`src/rtl/pipe_hazard_sb_pkg.sv`:
```
// rtl/pipe_hazard_sb_pkg.sv - shared types, encodings and parameter check for the hazard scoreboard
package pipe_hazard_pkg;

  // Scoreboard rd is stored at a fixed maximum width and zero-extended on entry.
  localparam int RD_MAX_W = 8;
  localparam int FWD_RF   = 0;

  typedef struct packed {
    logic                vld;
    logic                wr;
    logic                ld;
    logic [RD_MAX_W-1:0] rd;
  } sb_entry_t;

  function automatic bit params_ok(int reg_aw, int stages, int load_ready, int br_stage);
    return (reg_aw >= 1) && (reg_aw <= RD_MAX_W) && (stages >= 2) &&
           (load_ready >= 2) && (load_ready <= stages) &&
           (br_stage >= 2) && (br_stage <= stages);
  endfunction

endpackage

```
`src/rtl/pipe_hazard_sb_if.sv`:
```
// rtl/pipe_hazard_sb_if.sv - ID-stage request and hazard-control bundle
interface pipe_hazard_sb_if #(
  parameter int REG_AW = 5,
  parameter int STAGES = 3,
  parameter int CNT_W  = 16
);
  localparam int FW = $clog2(STAGES + 1);

  logic              id_valid_i;
  logic [REG_AW-1:0] id_rs_i;
  logic [REG_AW-1:0] id_rt_i;
  logic              id_rs_used_i;
  logic              id_rt_used_i;
  logic [REG_AW-1:0] id_rd_i;
  logic              id_regwrite_i;
  logic              id_memread_i;
  logic              br_taken_i;
  logic              pc_write_o;
  logic              if_id_write_o;
  logic              if_flush_o;
  logic [STAGES-1:0] stage_flush_o;
  logic [FW-1:0]     fwd_a_o;
  logic [FW-1:0]     fwd_b_o;
  logic [CNT_W-1:0]  stall_cnt_o;
  logic [CNT_W-1:0]  flush_cnt_o;

  modport master (
    output id_valid_i, id_rs_i, id_rt_i, id_rs_used_i, id_rt_used_i,
           id_rd_i, id_regwrite_i, id_memread_i, br_taken_i,
    input  pc_write_o, if_id_write_o, if_flush_o, stage_flush_o,
           fwd_a_o, fwd_b_o, stall_cnt_o, flush_cnt_o
  );

  modport slave (
    input  id_valid_i, id_rs_i, id_rt_i, id_rs_used_i, id_rt_used_i,
           id_rd_i, id_regwrite_i, id_memread_i, br_taken_i,
    output pc_write_o, if_id_write_o, if_flush_o, stage_flush_o,
           fwd_a_o, fwd_b_o, stall_cnt_o, flush_cnt_o
  );
endinterface

```
`src/rtl/pipe_hazard_sb_sat_cnt.sv`:
```
// rtl/pipe_hazard_sb_sat_cnt.sv - saturating event counter with enable
module hazard_sat_cnt #(
  parameter int CNT_W = 16
) (
  input  logic             clk_i,
  input  logic             rst_i,
  input  logic             en_i,
  output logic [CNT_W-1:0] cnt_o
);
  logic [CNT_W-1:0] cnt_q, cnt_d;

  always_comb begin
    cnt_d = cnt_q;
    if (en_i && (cnt_q != '1)) cnt_d = cnt_q + 1'b1;
  end

  always_ff @(posedge clk_i or posedge rst_i) begin
    if (rst_i) cnt_q <= '0;
    else       cnt_q <= cnt_d;
  end

  assign cnt_o = cnt_q;
endmodule

```
`src/rtl/pipe_hazard_sb.sv`:
```
// rtl/pipe_hazard_sb.sv - shift-register scoreboard driving stall, flush and forwarding selects
module pipe_hazard_sb
  import pipe_hazard_pkg::*;
#(
  parameter int REG_AW     = 5,
  parameter int STAGES     = 3,
  parameter int LOAD_READY = 3,
  parameter int BR_STAGE   = 2,
  parameter int CNT_W      = 16
) (
  input  logic           clk_i,
  input  logic           rst_i,
  pipe_hazard_sb_if.slave hz
);
  localparam int FW = $clog2(STAGES + 1);

  if (!params_ok(REG_AW, STAGES, LOAD_READY, BR_STAGE)) begin : g_bad_params
    $error("pipe_hazard_sb: illegal STAGES/LOAD_READY/BR_STAGE/REG_AW combination");
  end

  function automatic logic [RD_MAX_W-1:0] ext(input logic [REG_AW-1:0] r);
    return RD_MAX_W'(r);
  endfunction

  sb_entry_t         ent_q [1:STAGES];
  sb_entry_t         ent_d [1:STAGES];
  logic [REG_AW-1:0] e1_rs_q, e1_rs_d, e1_rt_q, e1_rt_d;
  logic              e1_rs_used_q, e1_rs_used_d, e1_rt_used_q, e1_rt_used_d;

  logic              br_eff, ld_hit, stall;
  logic              pc_write, if_id_write, if_flush;
  logic [STAGES-1:0] stage_flush;
  logic [FW-1:0]     fwd_a, fwd_b;
  logic              use_a, use_b, hit_a, hit_b, bad_a, bad_b;

  // Only loads younger than LOAD_READY-1 are still waiting for their data.
  always_comb begin
    br_eff = hz.br_taken_i & ent_q[BR_STAGE].vld;
    ld_hit = 1'b0;
    for (int k = 1; k <= LOAD_READY - 2; k++) begin
      if (ent_q[k].vld && ent_q[k].ld && ent_q[k].wr && (ent_q[k].rd != '0) &&
          ((hz.id_rs_used_i && (ent_q[k].rd == ext(hz.id_rs_i))) ||
           (hz.id_rt_used_i && (ent_q[k].rd == ext(hz.id_rt_i)))))
        ld_hit = 1'b1;
    end
    stall = hz.id_valid_i & ld_hit & ~br_eff;
  end

  always_comb begin
    pc_write    = 1'b1;
    if_id_write = 1'b1;
    if_flush    = 1'b0;
    stage_flush = '0;
    if (br_eff) begin
      if_flush = 1'b1;
      for (int k = 1; k <= BR_STAGE; k++) stage_flush[k-1] = 1'b1;
    end else if (stall) begin
      pc_write       = 1'b0;
      if_id_write    = 1'b0;
      stage_flush[0] = 1'b1;
    end
  end

  // Youngest producer wins; a not-yet-ready load blocks older producers too.
  always_comb begin
    fwd_a = FW'(FWD_RF);
    fwd_b = FW'(FWD_RF);
    hit_a = 1'b0;
    hit_b = 1'b0;
    bad_a = 1'b0;
    bad_b = 1'b0;
    use_a = ent_q[1].vld & e1_rs_used_q & (e1_rs_q != '0);
    use_b = ent_q[1].vld & e1_rt_used_q & (e1_rt_q != '0);
    for (int k = 2; k <= STAGES; k++) begin
      if (use_a && !hit_a && ent_q[k].vld && ent_q[k].wr && (ent_q[k].rd == ext(e1_rs_q))) begin
        hit_a = 1'b1;
        if (ent_q[k].ld && (k < LOAD_READY)) bad_a = 1'b1;
        else fwd_a = FW'(k);
      end
      if (use_b && !hit_b && ent_q[k].vld && ent_q[k].wr && (ent_q[k].rd == ext(e1_rt_q))) begin
        hit_b = 1'b1;
        if (ent_q[k].ld && (k < LOAD_READY)) bad_b = 1'b1;
        else fwd_b = FW'(k);
      end
    end
  end

  always_comb begin
    ent_d[1]     = '0;
    e1_rs_d      = '0;
    e1_rt_d      = '0;
    e1_rs_used_d = 1'b0;
    e1_rt_used_d = 1'b0;
    if (hz.id_valid_i && !stage_flush[0]) begin
      ent_d[1]     = '{vld: 1'b1, wr: hz.id_regwrite_i, ld: hz.id_memread_i, rd: ext(hz.id_rd_i)};
      e1_rs_d      = hz.id_rs_i;
      e1_rt_d      = hz.id_rt_i;
      e1_rs_used_d = hz.id_rs_used_i;
      e1_rt_used_d = hz.id_rt_used_i;
    end
    for (int k = 2; k <= STAGES; k++)
      ent_d[k] = stage_flush[k-1] ? '0 : ent_q[k-1];
  end

  always_ff @(posedge clk_i or posedge rst_i) begin
    if (rst_i) begin
      for (int k = 1; k <= STAGES; k++) ent_q[k] <= '0;
      e1_rs_q      <= '0;
      e1_rt_q      <= '0;
      e1_rs_used_q <= 1'b0;
      e1_rt_used_q <= 1'b0;
    end else begin
      ent_q        <= ent_d;
      e1_rs_q      <= e1_rs_d;
      e1_rt_q      <= e1_rt_d;
      e1_rs_used_q <= e1_rs_used_d;
      e1_rt_used_q <= e1_rt_used_d;
    end
  end

  always @(posedge clk_i) begin
    if (!rst_i) assert (!(bad_a || bad_b)) else $error("pipe_hazard_sb: forward requested from unready load");
  end

  hazard_sat_cnt #(.CNT_W(CNT_W)) u_stall_cnt (
    .clk_i (clk_i), .rst_i (rst_i), .en_i (stall), .cnt_o (hz.stall_cnt_o)
  );

  hazard_sat_cnt #(.CNT_W(CNT_W)) u_flush_cnt (
    .clk_i (clk_i), .rst_i (rst_i), .en_i (br_eff), .cnt_o (hz.flush_cnt_o)
  );

  assign hz.pc_write_o    = pc_write;
  assign hz.if_id_write_o = if_id_write;
  assign hz.if_flush_o    = if_flush;
  assign hz.stage_flush_o = stage_flush;
  assign hz.fwd_a_o       = fwd_a;
  assign hz.fwd_b_o       = fwd_b;
endmodule

```
`src/flat_wrapper.sv`:
```
// flat-port wrapper written by rule: the top's interface ports become plain ports
module pipe_hazard_sb_flat import pipe_hazard_pkg::*;
#(
  parameter int REG_AW     = 5,
  parameter int STAGES     = 3,
  parameter int LOAD_READY = 3,
  parameter int BR_STAGE   = 2,
  parameter int CNT_W      = 16
)
  (clk_i, rst_i, hz_id_valid_i, hz_id_rs_i, hz_id_rt_i, hz_id_rs_used_i, hz_id_rt_used_i, hz_id_rd_i, hz_id_regwrite_i, hz_id_memread_i, hz_br_taken_i, hz_pc_write_o, hz_if_id_write_o, hz_if_flush_o, hz_stage_flush_o, hz_fwd_a_o, hz_fwd_b_o, hz_stall_cnt_o, hz_flush_cnt_o);
  pipe_hazard_sb_if #(.REG_AW(REG_AW), .STAGES(STAGES), .CNT_W(CNT_W)) hz_i ();
  input  logic clk_i;
  input  logic rst_i;
  input wire logic [$bits(hz_i.id_valid_i)-1:0] hz_id_valid_i;
  input wire logic [$bits(hz_i.id_rs_i)-1:0] hz_id_rs_i;
  input wire logic [$bits(hz_i.id_rt_i)-1:0] hz_id_rt_i;
  input wire logic [$bits(hz_i.id_rs_used_i)-1:0] hz_id_rs_used_i;
  input wire logic [$bits(hz_i.id_rt_used_i)-1:0] hz_id_rt_used_i;
  input wire logic [$bits(hz_i.id_rd_i)-1:0] hz_id_rd_i;
  input wire logic [$bits(hz_i.id_regwrite_i)-1:0] hz_id_regwrite_i;
  input wire logic [$bits(hz_i.id_memread_i)-1:0] hz_id_memread_i;
  input wire logic [$bits(hz_i.br_taken_i)-1:0] hz_br_taken_i;
  output wire logic [$bits(hz_i.pc_write_o)-1:0] hz_pc_write_o;
  output wire logic [$bits(hz_i.if_id_write_o)-1:0] hz_if_id_write_o;
  output wire logic [$bits(hz_i.if_flush_o)-1:0] hz_if_flush_o;
  output wire logic [$bits(hz_i.stage_flush_o)-1:0] hz_stage_flush_o;
  output wire logic [$bits(hz_i.fwd_a_o)-1:0] hz_fwd_a_o;
  output wire logic [$bits(hz_i.fwd_b_o)-1:0] hz_fwd_b_o;
  output wire logic [$bits(hz_i.stall_cnt_o)-1:0] hz_stall_cnt_o;
  output wire logic [$bits(hz_i.flush_cnt_o)-1:0] hz_flush_cnt_o;
  assign hz_i.id_valid_i = hz_id_valid_i;
  assign hz_i.id_rs_i = hz_id_rs_i;
  assign hz_i.id_rt_i = hz_id_rt_i;
  assign hz_i.id_rs_used_i = hz_id_rs_used_i;
  assign hz_i.id_rt_used_i = hz_id_rt_used_i;
  assign hz_i.id_rd_i = hz_id_rd_i;
  assign hz_i.id_regwrite_i = hz_id_regwrite_i;
  assign hz_i.id_memread_i = hz_id_memread_i;
  assign hz_i.br_taken_i = hz_br_taken_i;
  assign hz_pc_write_o = hz_i.pc_write_o;
  assign hz_if_id_write_o = hz_i.if_id_write_o;
  assign hz_if_flush_o = hz_i.if_flush_o;
  assign hz_stage_flush_o = hz_i.stage_flush_o;
  assign hz_fwd_a_o = hz_i.fwd_a_o;
  assign hz_fwd_b_o = hz_i.fwd_b_o;
  assign hz_stall_cnt_o = hz_i.stall_cnt_o;
  assign hz_flush_cnt_o = hz_i.flush_cnt_o;
  pipe_hazard_sb #(.REG_AW(REG_AW), .STAGES(STAGES), .LOAD_READY(LOAD_READY), .BR_STAGE(BR_STAGE), .CNT_W(CNT_W)) u_core (.clk_i(clk_i), .rst_i(rst_i), .hz(hz_i));
endmodule
```
`config.mk`:
```
export PLATFORM = asap7
export DESIGN_NAME = pipe_hazard_sb_flat
export DESIGN_NICKNAME = d
export VERILOG_FILES = /design/src/rtl/pipe_hazard_sb_pkg.sv /design/src/rtl/pipe_hazard_sb_if.sv /design/src/rtl/pipe_hazard_sb_sat_cnt.sv /design/src/rtl/pipe_hazard_sb.sv /design/src/flat_wrapper.sv
export SDC_FILE = /design/constraint.sdc
export NUM_CORES = 1
export LEC_CHECK = 0
export BUFFER_PORTS_ARGS = -buffer_cell BUFx2_ASAP7_75t_R
export CORE_MARGIN = 1.5
export CORE_UTILIZATION = 47
export CORNER = WC
export DETAILED_ROUTE_END_ITERATION = 7
export PLACE_DENSITY = 0.81
export SETUP_SLACK_MARGIN = 50.0
export SYNTH_ARGS = -nofsm -noshare
export SYNTH_HDL_FRONTEND = slang
export SYNTH_SLANG_ARGS = --single-unit
```
`constraint.sdc`:
```
# times in ps, capacitances in fF
create_clock -name clk_i -period 550 [get_ports clk_i]
set_input_delay 82.5 -clock clk_i [delete_from_list [all_inputs] [get_ports clk_i]]
set_output_delay 82.5 -clock clk_i [all_outputs]
set_load 3 [all_outputs]
```
`asap7_excerpts/config.mk`:
```
# Some lines of asap7/config.mk
# The design's config.mk overrides what is set with ?=.
export DONT_USE_CELLS          = *x1p*_ASAP7* *xp*_ASAP7*
export DONT_USE_CELLS          += SDF* ICG*
export PLACE_DENSITY ?= 0.60
export MIN_ROUTING_LAYER       ?= M2
export MIN_CLK_ROUTING_LAYER   ?= M4
export MAX_ROUTING_LAYER       ?= M7
```
`asap7_excerpts/tech.lef`:
```
# Some lines of asap7/lef/asap7_tech_1x_201209.lef
LAYER M2
  TYPE ROUTING ;
  DIRECTION HORIZONTAL ;
  WIDTH 0.018 ;
  PITCH 0.045 0.036 ;
END M2
LAYER M3
  TYPE ROUTING ;
  DIRECTION VERTICAL ;
  PITCH 0.036 ;
  WIDTH 0.018 ;
END M3
LAYER M4
  TYPE ROUTING ;
  DIRECTION HORIZONTAL ;
  PITCH 0.048 ;
  WIDTH 0.024 ;
END M4
LAYER M5
  TYPE ROUTING ;
  DIRECTION VERTICAL ;
  PITCH 0.048 ;
  WIDTH 0.024 ;
END M5
LAYER M6
  TYPE ROUTING ;
  DIRECTION HORIZONTAL ;
  PITCH 0.064 ;
  WIDTH 0.032 ;
END M6
LAYER M7
  TYPE ROUTING ;
  DIRECTION VERTICAL ;
  PITCH 0.064 ;
  WIDTH 0.032 ;
  TYPE ROUTING ;
  DIRECTION VERTICAL ;
END M7
# Some lines of asap7/lef/asap7sc7p5t_28_R_1x_220121a.lef
SITE asap7sc7p5t
  CLASS CORE ;
  SIZE 0.054 BY 0.270 ;
END asap7sc7p5t
```
`asap7_excerpts/setRC.tcl`:
```
# Some lines of asap7/setRC.tcl
# kohm/um and fF/um, for estimates until the routed wires are extracted.
set_layer_rc -layer M2 -resistance 4.62311E-02 -capacitance 1.84542E-01
set_layer_rc -layer M3 -resistance 3.63251E-02 -capacitance 1.53955E-01
set_layer_rc -layer M4 -resistance 2.03083E-02 -capacitance 1.89434E-01
set_layer_rc -layer M5 -resistance 1.93005E-02 -capacitance 1.71593E-01
set_layer_rc -layer M6 -resistance 1.18619E-02 -capacitance 1.76146E-01
set_layer_rc -layer M7 -resistance 1.25311E-02 -capacitance 1.47030E-01
set_wire_rc -signal -resistance 3.23151E-02 -capacitance 1.73323E-01
set_wire_rc -clock -resistance 5.13971E-02 -capacitance 1.44549E-01
```
`asap7_excerpts/cells.lib`:
```
/* Parts of the Liberty data used for synthesis and timing (excerpt, values as in the source).
   Cells: for some kinds of gate, the type with the most instances after synthesis (run 1). It also
   covers part of the worst setup path after layout (run 1). Delay tables are given for some arcs of
   that path, cut to the rows and columns near its slews and loads. Where several tables fit an
   arc's edges, the slowest sets its delay; tables that set no delay on this path are left out. All
   files have the units and conditions of the first. Everything else is left out. */
/* asap7/lib/NLDM/asap7sc7p5t_INVBUF_RVT_SS_nldm_220122.lib.gz */
library (asap7sc7p5t_INVBUF_RVT_SS_nldm_211120) {
  delay_model : table_lookup;
  capacitive_load_unit (1,ff);
  leakage_power_unit : "1pW";
  time_unit : "1ps";
  voltage_unit : "1V";
  input_threshold_pct_fall : 50;
  input_threshold_pct_rise : 50;
  nom_temperature : 100;
  nom_voltage : 0.63;
  output_threshold_pct_fall : 50;
  output_threshold_pct_rise : 50;
  slew_lower_threshold_pct_fall : 10;
  slew_lower_threshold_pct_rise : 10;
  slew_upper_threshold_pct_fall : 90;
  slew_upper_threshold_pct_rise : 90;
  operating_conditions (PVT_0P63V_100C) {
    process : 1;
    temperature : 100;
    voltage : 0.63;
  }
  lu_table_template (delay_template_7x7_x1) {
    variable_1 : input_net_transition;
    variable_2 : total_output_net_capacitance;
  }
  cell (INVx1_ASAP7_75t_R) {
    area : 0.04374;
    leakage_power () {
      value : 707.158;
    }
    pin (Y) {
      direction : output;
      function : "!A";
      timing () {
        related_pin : "A";
        timing_sense : negative_unate;
        timing_type : combinational;
        cell_rise (delay_template_7x7_x1) {
          index_1 ("5, 10, 20, 40");
          index_2 ("0.72, 1.44, 2.88");
          values ( \
            "9.93603, 14.6233, 23.8787", \
            "11.7055, 16.4251, 25.6911", \
            "15.21, 20.0288, 29.3156", \
            "20.1677, 26.8262, 36.9058" \
          );
        }
      }
    }
    pin (A) {
      direction : input;
      capacitance : 0.578766;
    }
  }
}
/* asap7/lib/NLDM/asap7sc7p5t_OA_RVT_SS_nldm_211120.lib.gz */
library (asap7sc7p5t_OA_RVT_SS_nldm_211120) {
  lu_table_template (delay_template_7x7_x1) {
    variable_1 : input_net_transition;
    variable_2 : total_output_net_capacitance;
  }
  cell (OA21x2_ASAP7_75t_R) {
    area : 0.10206;
    pin (Y) {
      direction : output;
      function : "(A1 * B) + (A2 * B)";
      timing () {
        related_pin : "A1";
        timing_sense : positive_unate;
        timing_type : combinational;
        cell_fall (delay_template_7x7_x1) {
          index_1 ("10, 20, 40");
          index_2 ("1.44, 2.88, 5.76");
          values ( \
            "37.5927, 42.8843, 51.5694", \
            "39.8877, 45.1951, 53.8744", \
            "44.634, 49.9064, 58.593" \
          );
        }
      }
    }
    pin (A1) {
      direction : input;
      capacitance : 0.513005;
    }
    pin (A2) {
      direction : input;
      capacitance : 0.542924;
    }
    pin (B) {
      direction : input;
      capacitance : 0.531608;
    }
  }
}
/* asap7/lib/NLDM/asap7sc7p5t_SEQ_RVT_SS_nldm_220123.lib */
library (asap7sc7p5t_SEQ_RVT_SS_nldm_220123) {
  lu_table_template (delay_template_7x7) {
    variable_1 : input_net_transition;
    variable_2 : total_output_net_capacitance;
  }
  cell (DFFASRHQNx1_ASAP7_75t_R) {
    area : 0.37908;
    leakage_power () {
      value : 4004.39;
    }
    pin (QN) {
      direction : output;
      function : "IQN";
      timing () {
        related_pin : "CLK";
        timing_sense : non_unate;
        timing_type : rising_edge;
        cell_rise (delay_template_7x7) {
          index_1 ("40, 80");
          index_2 ("1.44, 2.88, 5.76, 11.52");
          values ( \
            "96.0466, 109.524, 131.846, 170.7", \
            "106.946, 120.426, 142.748, 181.592" \
          );
        }
      }
    }
    pin (CLK) {
      direction : input;
      capacitance : 0.433982;
    }
    pin (D) {
      direction : input;
      capacitance : 0.527811;
    }
    pin (RESETN) {
      direction : input;
      capacitance : 0.704025;
    }
    pin (SETN) {
      direction : input;
      capacitance : 1.02641;
    }
    ff (IQN,IQNN) {
      clear : "!SETN";
      clocked_on : "CLK";
      next_state : "!D";
      preset : "!RESETN";
    }
  }
}
/* asap7/lib/NLDM/asap7sc7p5t_SIMPLE_RVT_SS_nldm_211120.lib.gz */
library (asap7sc7p5t_SIMPLE_RVT_SS_nldm_211120) {
  lu_table_template (delay_template_7x7_x1) {
    variable_1 : input_net_transition;
    variable_2 : total_output_net_capacitance;
  }
  cell (OR3x1_ASAP7_75t_R) {
    area : 0.08748;
    leakage_power () {
      value : 1201.74;
    }
    pin (Y) {
      direction : output;
      function : "(A) + (B) + (C)";
    }
    pin (A) {
      direction : input;
      capacitance : 0.549179;
    }
    pin (B) {
      direction : input;
      capacitance : 0.510903;
    }
    pin (C) {
      direction : input;
      capacitance : 0.511424;
    }
  }
  cell (XNOR2x2_ASAP7_75t_R) {
    area : 0.16038;
    leakage_power () {
      value : 3279.96;
    }
    pin (Y) {
      direction : output;
      function : "(A * B) + (!A * !B)";
      timing () {
        related_pin : "A";
        timing_sense : negative_unate;
        timing_type : combinational;
        when : "!B";
        cell_fall (delay_template_7x7_x1) {
          index_1 ("40, 80, 160");
          index_2 ("1.44, 2.88");
          values ( \
            "62.1239, 67.681", \
            "70.9354, 76.5282", \
            "83.8612, 89.4026" \
          );
        }
      }
    }
    pin (A) {
      direction : input;
      capacitance : 0.902191;
    }
    pin (B) {
      direction : input;
      capacitance : 0.858791;
    }
  }
}
```
### The excerpt's cells in the synthesized netlist (run 1)

Instances and area:

| cell | count | area of all instances (µm²) |
|---|---|---|
| DFFASRHQNx1 | 67 | 25.398 |
| XNOR2x2 | 44 | 7.057 |
| INVx1 | 43 | 1.881 |
| OR3x1 | 23 | 2.012 |
| OA21x2 | 1 | 0.102 |
| types not in the excerpt (23) | 125 | 13.078 |
| all cells | 303 | 49.528 |

### Worst setup path after layout (run 1), arc by arc

With extracted wires. A load is pins plus wire; the timer also models wire resistance, so a delay can differ from the table's value at that load.

| launch | value |
|---|---|
| kind | register -> output |
| clock arrival at the launching flip-flop | 94.1 ps |

Arc by arc:

| cell | pins | edges | wire delay to the input (ps) | slew at the input (ps) | load capacitance (fF) | cell delay (ps) |
|---|---|---|---|---|---|---|
| DFFASRHQNx1 | CLK->QN | rise->rise | 0.0 | 48.1 | 3.27 | 114.5 |
| XNOR2x2 | A->Y | rise->fall | 0.4 | 68.5 | 0.70 | 65.5 |
| OR4x1 | C->Y | fall->fall | 0.1 | 15.9 | 0.62 | 57.1 |
| OA22x2 | B1->Y | fall->fall | 0.1 | 20.9 | 2.28 | 46.7 |
| OA21x2 | A1->Y | fall->fall | 0.4 | 23.4 | 1.72 | 41.6 |
| INVx1 | A->Y | fall->rise | 0.2 | 19.3 | 0.60 | 14.2 |
| BUFx3 | A->Y | rise->rise | 0.0 | 15.0 | 3.21 | 29.6 |

| at the end point | value |
|---|---|
| arrival | 465.0 ps |
| required time | 467.5 ps |
| setup slack | 2.5 ps |

==> metrics.txt, run 1 <==
status=finished, final reports clean; Initial Util=0.486; Core Region=between 100 and 150 sq um; largest net degree at the start of global routing=57; Sw Share=0.328; Syn Inst Count=approximately 300; sequential power share=0.440; max-cap violation count=0; ANT cells=0; RSZ-0062 raised after global routing=true; total wire length=around 930 um; TritonCTS Buffers=9; # port buffers=between 60 and 70; R2R Path Start=u_core.ent_q[25]$_DFF_PP0_; Tcrit/Tclk final=0.995; Req. time, crit path=approximately 470 ps; chip width=around 13 um; M2 Use GR=0.131; sum of routed wire segments on M2=about 310 um; GR Layer Usage M3=0.135; worst skew pair latency=96 ps; drt first pass iters=3; r2r worst-path depth=6; final number of setup-violating endpoints=0; placed cell areas=around 58 sq um; total number of vias=3228; commonest non-fill, non-tap cell in the layout=BUFx2; power share of the clock group=0.333; Clock Sinks=between 60 and 70; worst-margin pin slew=roughly 260 ps; Max-slew headroom=0.183; hold_sp=hz_id_rs_i[4]; Syn. warnings=1; R2R Setup Slk=roughly 61 ps; GRT Residual Overflow=0; Fin. Hold Viols=0; worst hold path stage count=2; Hold WC Path Type=in2reg; register area share after synthesis=0.513; busiest grt layer=M3; DR vias/cell=a little under 6; Worst VDD drop=between 1 and 1.5 mV; # IOs=65; vias in the first global route=3092; drt initial violations=approximately 90; Max Fclk=~1.8 GHz; Mapped Avg Cell Area=about 0.16 sq um; Cell variety after synth=28; share of cells above drive strength 1=0.394; Nets=approximately 490; max-slew violations=0; Worst Hold Endpoint=u_core.e1_rs_q[4]$_DFF_PP0_; P&R area growth vs syn=26.4%; Cell Int Power=roughly 0.14 mW; Routed WL per cell=approximately 1.7 um; Final Cell Area=62.6 sq um; clk buf depth=2; net switching power=roughly 0.069 mW; Setup crit start kind=flip-flop; commonest cells after routing, fill and taps aside=BUFx2 (95), DFFASRHQNx1 (67), TIEHIx1 (67); #FFs+latches synth=between 60 and 70; post-route ant nets=0; combinational share of power=0.227; drt drc=0; gpl congestion=around 0.56; Die Height=13.3 um; post-layout util=0.614; first-pass GRT wire length=around 1.5 mm; Top delay family on crit path=flip-flops; CTS tree=done; Global Route Usage Sum=0.0655; endpoint type of the worst setup path=output port; M3 wire len=around 490 um; CP bufs+invs=2; deepest level of the CTS H-tree=3; CP max FO=4; Synth Cell Area=slightly below 50 sq um; Leak=627 nW; Tmin final=547 ps; Worst path max stage delay=between 100 and 150 ps; clock slew at reported path FFs=between 40 and 50 ps; slowest CP cell=DFFASRHQNx1; Reg-to-Reg End=u_core.u_stall_cnt.cnt_o[3]$_DFFE_PP0P_; DR WL M4=85 um; M4 GRT Util=0.0227; die footprint=176 sq um; Power Density=between 3000 and 4000 nW/um^2; num rows=37; CP Cell Sequence=XNOR2x2, OR4x1, OA22x2, OA21x2, INVx1, BUFx3; arrival time at the worst endpoint=roughly 460 ps; Worst Skew=between 9 and 10 ps; critical path type=reg2out; hpwl dp=709 um; overall power=around 0.21 mW; root buffer cell=BUFx2
[per-layer routing]
layer  part of all wire  vias to the layer above
M7                    0                        -
M6                    0                        0
M5                0.049                        0
M4                0.091                       56
M3                 0.53                      192
M2                 0.33                     1749
M1                    -                     1231
[worst reg2reg max path: cells and delay by family, from the launching register on]
family                 cells  stage delay [ps]
XOR/XNOR                   2              113
AO/OA/AOI/OAI              1               47
AND/OR/NAND/NOR            2              139
buffers and inverters      1               48
flip-flops                 1              115
[sequential cells by signal, indices dropped and copies added (netlist names)]
name                      cells
u_core.ent_q                 23
u_core.u_flush_cnt.cnt_o     16
u_core.u_stall_cnt.cnt_o     16
u_core.e1_rs_q                5
u_core.e1_rt_q                5
u_core.e1_rs_used_q           1
u_core.e1_rt_used_q           1
[synth_stat cells]
master | instances | area share
OAI21x1 | 6 | 0.014
XNOR2x1 | 2 | 0.0071
AOI211x1 | 2 | 0.0071
TIEHIx1 | 1 | 0.00088
INVx1 | 43 | 0.038
XOR2x2 | 9 | 0.029
OR2x2 | 5 | 0.0088
NOR3x1 | 1 | 0.0032
OA22x2 | 1 | 0.0029
OR3x1 | 23 | 0.041
AO211x2 | 2 | 0.0094
BUFx3 | 1 | 0.0018
NAND2x1 | 5 | 0.0088
OR5x1 | 2 | 0.0047
AND2x2 | 4 | 0.0071
OA211x2 | 3 | 0.0071
XNOR2x2 | 44 | 0.14
AO21x1 | 2 | 0.0035
AND5x1 | 1 | 0.0024
OA21x2 | 1 | 0.0021
AND4x1 | 4 | 0.0082
NOR2x1 | 17 | 0.030
AO31x2 | 2 | 0.0094
DFFASRHQNx1 | 67 | 0.51
TIELOx1 | 1 | 0.00088
AND3x1 | 21 | 0.037
BUFx2 | 13 | 0.019
OR4x1 | 20 | 0.041
[layout make-up]
type / count / area [sq um]
inverter: 43 / 1.91
tap: 74 / 2.16
fill: 491 / 39.4
clock buffer: 13 / 1.28
clock inverter: 3 / 0.233
multi-input combinational: 177 / 21.1
sequential: 67 / 25.4
tie: 68 / 2.97
timing repair buffer: 96 / 7.51
[how the worst max path moves through the flow]
stage / start / end / slack, ps / depth (start not counted)
finish: u_core.ent_q[25]$_DFF_PP0_ / hz_stage_flush_o[0] / 3 / 6
global route: u_core.e1_rt_q[3]$_DFF_PP0_ / hz_fwd_b_o[1] / -16 / 6
CTS: u_core.ent_q[26]$_DFF_PP0_ / hz_stage_flush_o[0] / 2 / 6
detailed placement: u_core.ent_q[23]$_DFF_PP0_ / u_core.e1_rs_q[4]$_DFF_PP0_ / 65 / 6
global placement: u_core.ent_q[26]$_DFF_PP0_ / hz_stage_flush_o[0] / 70 / 6
floorplan: u_core.ent_q[26]$_DFF_PP0_ / hz_stage_flush_o[0] / 76 / 6
[through the flow]
step | instances | setup TNS, ps | setup slack (ps) | hold slack [ps]
2_1_floorplan | 369 | 0 | 75.8 | 77.5
3_5_place_dp | 496 | 0 | 65.4 | 80.0
4_1_cts | 528 | 0 | 1.76 | 0.0522
6_report | 541 | 0 | 2.54 | 8.02
3_3_place_gp | 496 | 0 | 69.9 | 77.9
5_1_grt | 541 | -55.0 | -16.1 | 0.311
[cell families (layout without fill, tap and decap cells)]
kind of cell | count (synthesis) | in the layout | share of synthesized area
buf+inv | 57 | 155 | 0.0589
other cells | 2 | 68 | 0.00177
simple gates | 103 | 103 | 0.192
xor+xnor | 55 | 55 | 0.179
compound gates | 19 | 19 | 0.0556
flops | 67 | 67 | 0.513
[power by group through the flow]
| stage | Sequential (mW) | Clock (mW) | Combinational (mW) |
|---|---|---|---|
| 2_1_floorplan | 0.0945 | 0 | 0.0352 |
| 3_3_place_gp | 0.0953 | 0 | 0.0440 |
| 3_5_place_dp | 0.0956 | 0 | 0.0445 |
| 4_1_cts | 0.0928 | 0.0712 | 0.0466 |
| 5_1_grt | 0.0935 | 0.0744 | 0.0504 |
| 6_report | 0.0928 | 0.0703 | 0.0479 |
[what timing repair did]
item                                    in CTS  in global routing
hold buffers                                 7                 10
hold endpoints to repair                     7                 10
setup buffers                                9                  3
gates resized for setup                     10                  5
endpoints found under the setup margin       7                  8
pin swaps                                   14                 12
Power figures use the tool's default switching activity.
==> run 2: changes to the inputs <==
--- a/config.mk
+++ b/config.mk
@@ -5,12 +5,12 @@
 export SDC_FILE = /design/constraint.sdc
 export NUM_CORES = 1
 export LEC_CHECK = 0
-export BUFFER_PORTS_ARGS = -buffer_cell BUFx2_ASAP7_75t_R
 export CORE_MARGIN = 1.5
 export CORE_UTILIZATION = 47
 export CORNER = WC
 export DETAILED_ROUTE_END_ITERATION = 7
-export PLACE_DENSITY = 0.81
+export DONT_BUFFER_PORTS = 1
+export PLACE_DENSITY = 0.75
 export SETUP_SLACK_MARGIN = 50.0
 export SYNTH_ARGS = -nofsm -noshare
 export SYNTH_HDL_FRONTEND = slang
==> metrics.txt, run 2 (synthesis gave the netlist of run 1 again) <==
post-route ant nets=0 (unchanged); Hold WC Path Type=in2reg (unchanged); gpl congestion=0.539 (was 0.559); Initial Util=0.486 (unchanged); share of cells above drive strength 1=0.336 (was 0.394); fill count=480 (was 491); Power Density=3580 nW/um^2 (was 3370 nW/um^2); hpwl dp=681 um (was 709 um); num rows=37 (unchanged); clk buf depth=2 (unchanged); Core Region=102 sq um (unchanged); Max-slew headroom=0.292 (was 0.183); CP max FO=3 (was 4); deepest level of the CTS H-tree=3 (unchanged); drt drc=0 (unchanged); max-slew violations=0 (unchanged); final number of setup-violating endpoints=0 (unchanged); first-pass GRT wire length=1.50 mm (was 1.49 mm); final worst slack=11.7 ps (was 2.54 ps); vias in the first global route=2995 (was 3092); Routed WL per cell=1.90 um (was 1.72 um); Tcrit/Tclk final=0.979 (was 0.995); Max Fclk=1.86 GHz (was 1.83 GHz); root buffer cell=BUFx2 (unchanged); endpoint type of the worst setup path=output port (unchanged); commonest cells after routing, fill and taps aside=DFFASRHQNx1 (67), TIEHIx1 (67), BUFx2 (62) (was BUFx2 (95), DFFASRHQNx1 (67), TIEHIx1 (67)); register area=25.4 sq um (unchanged); Global Route Usage Sum=0.0668 (was 0.0655); drt first pass iters=2 (was 3); arrival time at the worst endpoint=456 ps (was 465 ps); DR WL M4=130 um (was 85 um); P&R area growth vs syn=19.8% (was 26.4%); M3 wire len=465 um (was 493 um); clock slew at reported path FFs=54 ps (was 49 ps); Top reg by flops=u_core.ent_q (unchanged); status=finished, final reports clean (unchanged); pre-CTS setup slack=78.0 ps (was 65.4 ps); worst skew pair latency=98 ps (was 96 ps); Worst Skew=11.0 ps (was 9.00 ps); Worst VDD drop=1.28 mV (was 1.33 mV); largest net degree at the start of global routing=50 (was 57); drt initial violations=114 (was 88); critical path type=reg2out (unchanged); setup TNS=0 ps (unchanged); Setup crit start kind=flip-flop (unchanged); total wire length=947 um (was 932 um); max FFs per register=23 (unchanged); Nets=443 (was 485); chip width=13.3 um (unchanged); GRT Residual Overflow=0 (unchanged); ANT cells=0 (unchanged); worst-margin pin slew=226 ps (was 262 ps); Tmin final=538 ps (was 547 ps); TritonCTS Buffers=9 (unchanged); Clock Sinks=67 (unchanged); max-cap violation count=0 (unchanged); total number of vias=3110 (was 3228); R2R Setup Slk=65 ps (was 61 ps); RSZ-0062 raised after global routing=true (unchanged); DR vias/cell=6.23 (was 5.97); die footprint=176 sq um (unchanged); Fin. Hold Viols=0 (unchanged); Die Height=13.3 um (unchanged); CTS tree=done (unchanged); # port buffers=0 (was 63); sum of routed wire segments on M2=273 um (was 307 um); multi-input logic area=21.2 sq um (was 21.1 sq um); Req. time, crit path=468 ps (about the same); # IOs=65 (unchanged); Leak=537 nW (was 627 nW)
run 2: repair_timing:
action,CTS,global route
hold buffers,41,0
pin swaps,13,14
setup buffers,8,2
setup endpoints to repair,5,9
hold endpoints to repair,22,0
resized for setup,1,3
run 2: routing by layer:
| metal | vias to the layer above | part of all wire | GRT usage |
|---|---|---|---|
| M7 | - | 0 | 0 |
| M2 | 1684 | 0.29 | 0.121 |
| M3 | 222 | 0.49 | 0.132 |
| M6 | 0 | 0 | 0 |
| M4 | 58 | 0.14 | 0.0403 |
| M1 | 1146 | - | - |
| M5 | 0 | 0.080 | 0.0362 |
run 2: critical path, cell delays in order, from the launching register on:
cell and delay, ps:
DFFASRHQNx1 119, XNOR2x2 53, AND4x1 44, AND3x1 35, OA211x2 54, AO31x2 53
run 2: through the flow:
| stage | cell area, sq um | std cells | total power, mW | hold slack, ps | util |
|---|---|---|---|---|---|
| 2_1_floorplan | 52.4 | 369 | 0.130 | 77.5 | - |
| 3_5_place_dp | 53.8 | 432 | 0.133 | 80.6 | 0.528 |
| 3_3_place_gp | 53.8 | 432 | 0.132 | 78.2 | 0.528 |
| 5_1_grt | 59.3 | 499 | 0.220 | 12.4 | 0.582 |
| 6_report | 59.3 | 499 | 0.212 | 24.3 | 0.582 |
| 4_1_cts | 59.1 | 497 | 0.213 | 20.8 | 0.580 |
run 2: final timing paths:
kind,start,endpoint,cells past startpoint
hold reg to reg,u_core.ent_q[20]$_DFF_PP0_,u_core.ent_q[9]$_DFF_PP0_,1
max in group asynchronous,rst_i,u_core.u_stall_cnt.cnt_o[6]$_DFFE_PP0P_,3
setup reg to reg,u_core.u_flush_cnt.cnt_o[0]$_DFFE_PP0P_,u_core.u_flush_cnt.cnt_o[13]$_DFFE_PP0P_,5
hold / removal,hz_id_rs_used_i,u_core.e1_rs_used_q$_DFF_PP0_,3
setup / recovery,u_core.e1_rs_q[1]$_DFF_PP0_,hz_fwd_a_o[1],5
min in group asynchronous,rst_i,u_core.u_flush_cnt.cnt_o[12]$_DFFE_PP0P_,2
run 2: layout make-up:
class	instances	area share
Clock buffer	14	0.0251
Tie cell	68	0.0501
Timing Repair Buffer	54	0.0669
Multi-Input combinational cell	177	0.358
Tap cell	74	0.0364
Inverter	43	0.0327
Clock inverter	2	0.00295
Sequential cell	67	0.428
run 2: power by group:
group | total [mW] | leakage (nW) | switching, mW | internal (mW)
clock network | 0.0766 | 27.3 | 0.0394 | 0.0372
logic | 0.0430 | 368 | 0.0218 | 0.0209
registers | 0.0929 | 142 | 0.00750 | 0.0852
==> run 3: changes to the inputs <==
--- a/config.mk
+++ b/config.mk
@@ -6,11 +6,11 @@
 export NUM_CORES = 1
 export LEC_CHECK = 0
 export CORE_MARGIN = 1.5
-export CORE_UTILIZATION = 47
+export CORE_UTILIZATION = 50
 export CORNER = WC
 export DETAILED_ROUTE_END_ITERATION = 7
 export DONT_BUFFER_PORTS = 1
-export PLACE_DENSITY = 0.75
+export PLACE_DENSITY = 0.79
 export SETUP_SLACK_MARGIN = 50.0
 export SYNTH_ARGS = -nofsm -noshare
 export SYNTH_HDL_FRONTEND = slang
==> metrics.txt, run 3 (synthesis gave the netlist of run 1 again) <==
vias in the first global route=3004 (was 2995); DR WL M4=110 um (was 130 um); chip width=13.0 um (was 13.3 um); CP bufs+invs=0 (unchanged); RSZ-0062 raised after global routing=true (unchanged); max FFs per register=23 (unchanged); CTS tree=done (unchanged); final number of setup-violating endpoints=0 (unchanged); Global Route Usage Sum=0.0720 (was 0.0668); power share of the clock group=0.357 (was 0.360); post-route ant nets=0 (unchanged); post-layout util=0.614 (was 0.582); GRT Residual Overflow=0 (unchanged); worst skew pair latency=97 ps (was 98 ps); combinational share of power=0.205 (was 0.202); Power Density=3570 nW/um^2 (was 3580 nW/um^2); Final Cell Area=59.3 sq um (about the same); Req. time, crit path=468 ps (about the same); final worst slack=6.59 ps (was 11.7 ps); Core Region=96.6 sq um (was 102 sq um); Nets=444 (was 443); share of cells above drive strength 1=0.338 (was 0.336); clk buf depth=2 (unchanged); hold slack=22.2 ps (was 24.3 ps); Die Height=13.0 um (was 13.3 um); hpwl dp=679 um (was 681 um); Clock Sinks=67 (unchanged); critical path type=reg2out (unchanged); Leak=540 nW (was 537 nW); setup TNS=0 ps (unchanged); # port buffers=0 (unchanged); CP max FO=3 (unchanged); arrival time at the worst endpoint=461 ps (was 456 ps); first-pass GRT wire length=1.50 mm (about the same); overall power=0.212 mW (about the same); M3 wire len=470 um (was 465 um); placed cell areas=53.7 sq um (was 53.8 sq um); max-cap violation count=0 (unchanged); slowest CP cell=DFFASRHQNx1 (unchanged); drt initial violations=163 (was 114); total wire length=959 um (was 947 um); Inst Count DP=430 (was 432); Top delay family on crit path=flip-flops (unchanged); deepest level of the CTS H-tree=3 (unchanged); worst-margin pin slew=228 ps (was 226 ps); ANT cells=0 (unchanged); largest net degree at the start of global routing=48 (was 50); total number of vias=3110 (unchanged); Max Fclk=1.84 GHz (was 1.86 GHz); Non-Filler Instances=498 (was 499); Worst VDD drop=1.21 mV (was 1.28 mV); P&R area growth vs syn=19.8% (about the same); sequential power share=0.439 (was 0.437); TritonCTS Buffers=9 (unchanged); Routed WL per cell=1.93 um (was 1.90 um); Hold WC Path Type=in2async (was in2reg); gpl congestion=0.520 (was 0.539); Setup crit start kind=flip-flop (unchanged); die footprint=168 sq um (was 176 sq um); CP Cell Sequence=XNOR2x2, AND4x1, AND3x1, OA211x2, AO31x2 (unchanged); root buffer cell=BUFx2 (unchanged); Top reg by flops=u_core.ent_q (unchanged); status=finished, final reports clean (unchanged); sum of routed wire segments on M2=296 um (was 273 um); Initial Util=0.513 (was 0.486); Worst path max stage delay=122 ps (was 119 ps); commonest cells after routing, fill and taps aside=DFFASRHQNx1 (67), TIEHIx1 (67), BUFx2 (59) (was DFFASRHQNx1 (67), TIEHIx1 (67), BUFx2 (62)); Tcrit/Tclk final=0.988 (was 0.979); Fin. Hold Viols=0 (unchanged); DR vias/cell=6.24 (was 6.23); num rows=36 (was 37); max-slew violations=0 (unchanged); pre-CTS setup slack=77.9 ps (was 78.0 ps); Cell Int Power=0.140 mW (was 0.143 mW); Tmin final=543 ps (was 538 ps); clock slew at reported path FFs=56 ps (was 54 ps); Sw Share=0.335 (was 0.323); drt first pass iters=4 (was 2); endpoint type of the worst setup path=output port (unchanged); Max-slew headroom=0.288 (was 0.292); Worst Skew=8.69 ps (was 11.0 ps); drt drc=0 (unchanged); # IOs=65 (unchanged); net switching power=0.0710 mW (was 0.0686 mW)
## run 3: changes by cell type in the layout (fill, tap and decap cells not counted), sizes merged
cell and delta:
BUF -1, INV +2
## run 3: power groups by stage
stage               combinational [mW]  clock [mW]  sequential [mW]
finish                          0.0433      0.0755           0.0929
global route                    0.0454      0.0803           0.0935
CTS                             0.0423      0.0757           0.0929
detailed placement              0.0368           0           0.0955
global placement                0.0365           0           0.0952
floorplan                       0.0352           0           0.0945
## run 3: layout make-up
cell class	instances	area, sq um
repair buffers	55	4.08
clock buffers	12	1.27
tie cells	68	2.97
clock inverters	4	0.350
fillers	451	37.3
multi-input cells	177	21.2
well taps	72	2.10
inverters	43	1.94
flip-flops and latches	67	25.4
## run 3: metal layers
metal / part of all wire / track usage
M7: 0 / 0
M6: 0 / 0
M5: 0.084 / 0.0404
M4: 0.11 / 0.0345
M3: 0.49 / 0.144
M2: 0.31 / 0.137
## run 3: final timing paths
path / start / end / slack [ps] / depth (start not counted)
max: u_core.e1_rt_q[4]$_DFF_PP0_ / hz_fwd_b_o[1] / 7 / 5
min: rst_i / u_core.u_flush_cnt.cnt_o[10]$_DFFE_PP0P_ / 22 / 2
max reg2reg: u_core.ent_q[26]$_DFF_PP0_ / u_core.u_stall_cnt.cnt_o[3]$_DFFE_PP0P_ / 64 / 6
min reg2reg: u_core.ent_q[31]$_DFF_PP0_ / u_core.ent_q[20]$_DFF_PP0_ / 77 / 1
max in group asynchronous: rst_i / u_core.ent_q[0]$_DFF_PP0_ / 361 / 3
min in group clk_i: hz_id_rs_i[3] / u_core.e1_rs_q[3]$_DFF_PP0_ / 23 / 3
## run 3: repair_timing
item                                    in CTS  in global routing
endpoints found under the setup margin       5                  9
setup buffers                                5                  5
pin swaps                                   12                 12
hold buffers                                42                  0
endpoints found under the hold margin       37                  0
resized for setup                            1                  5
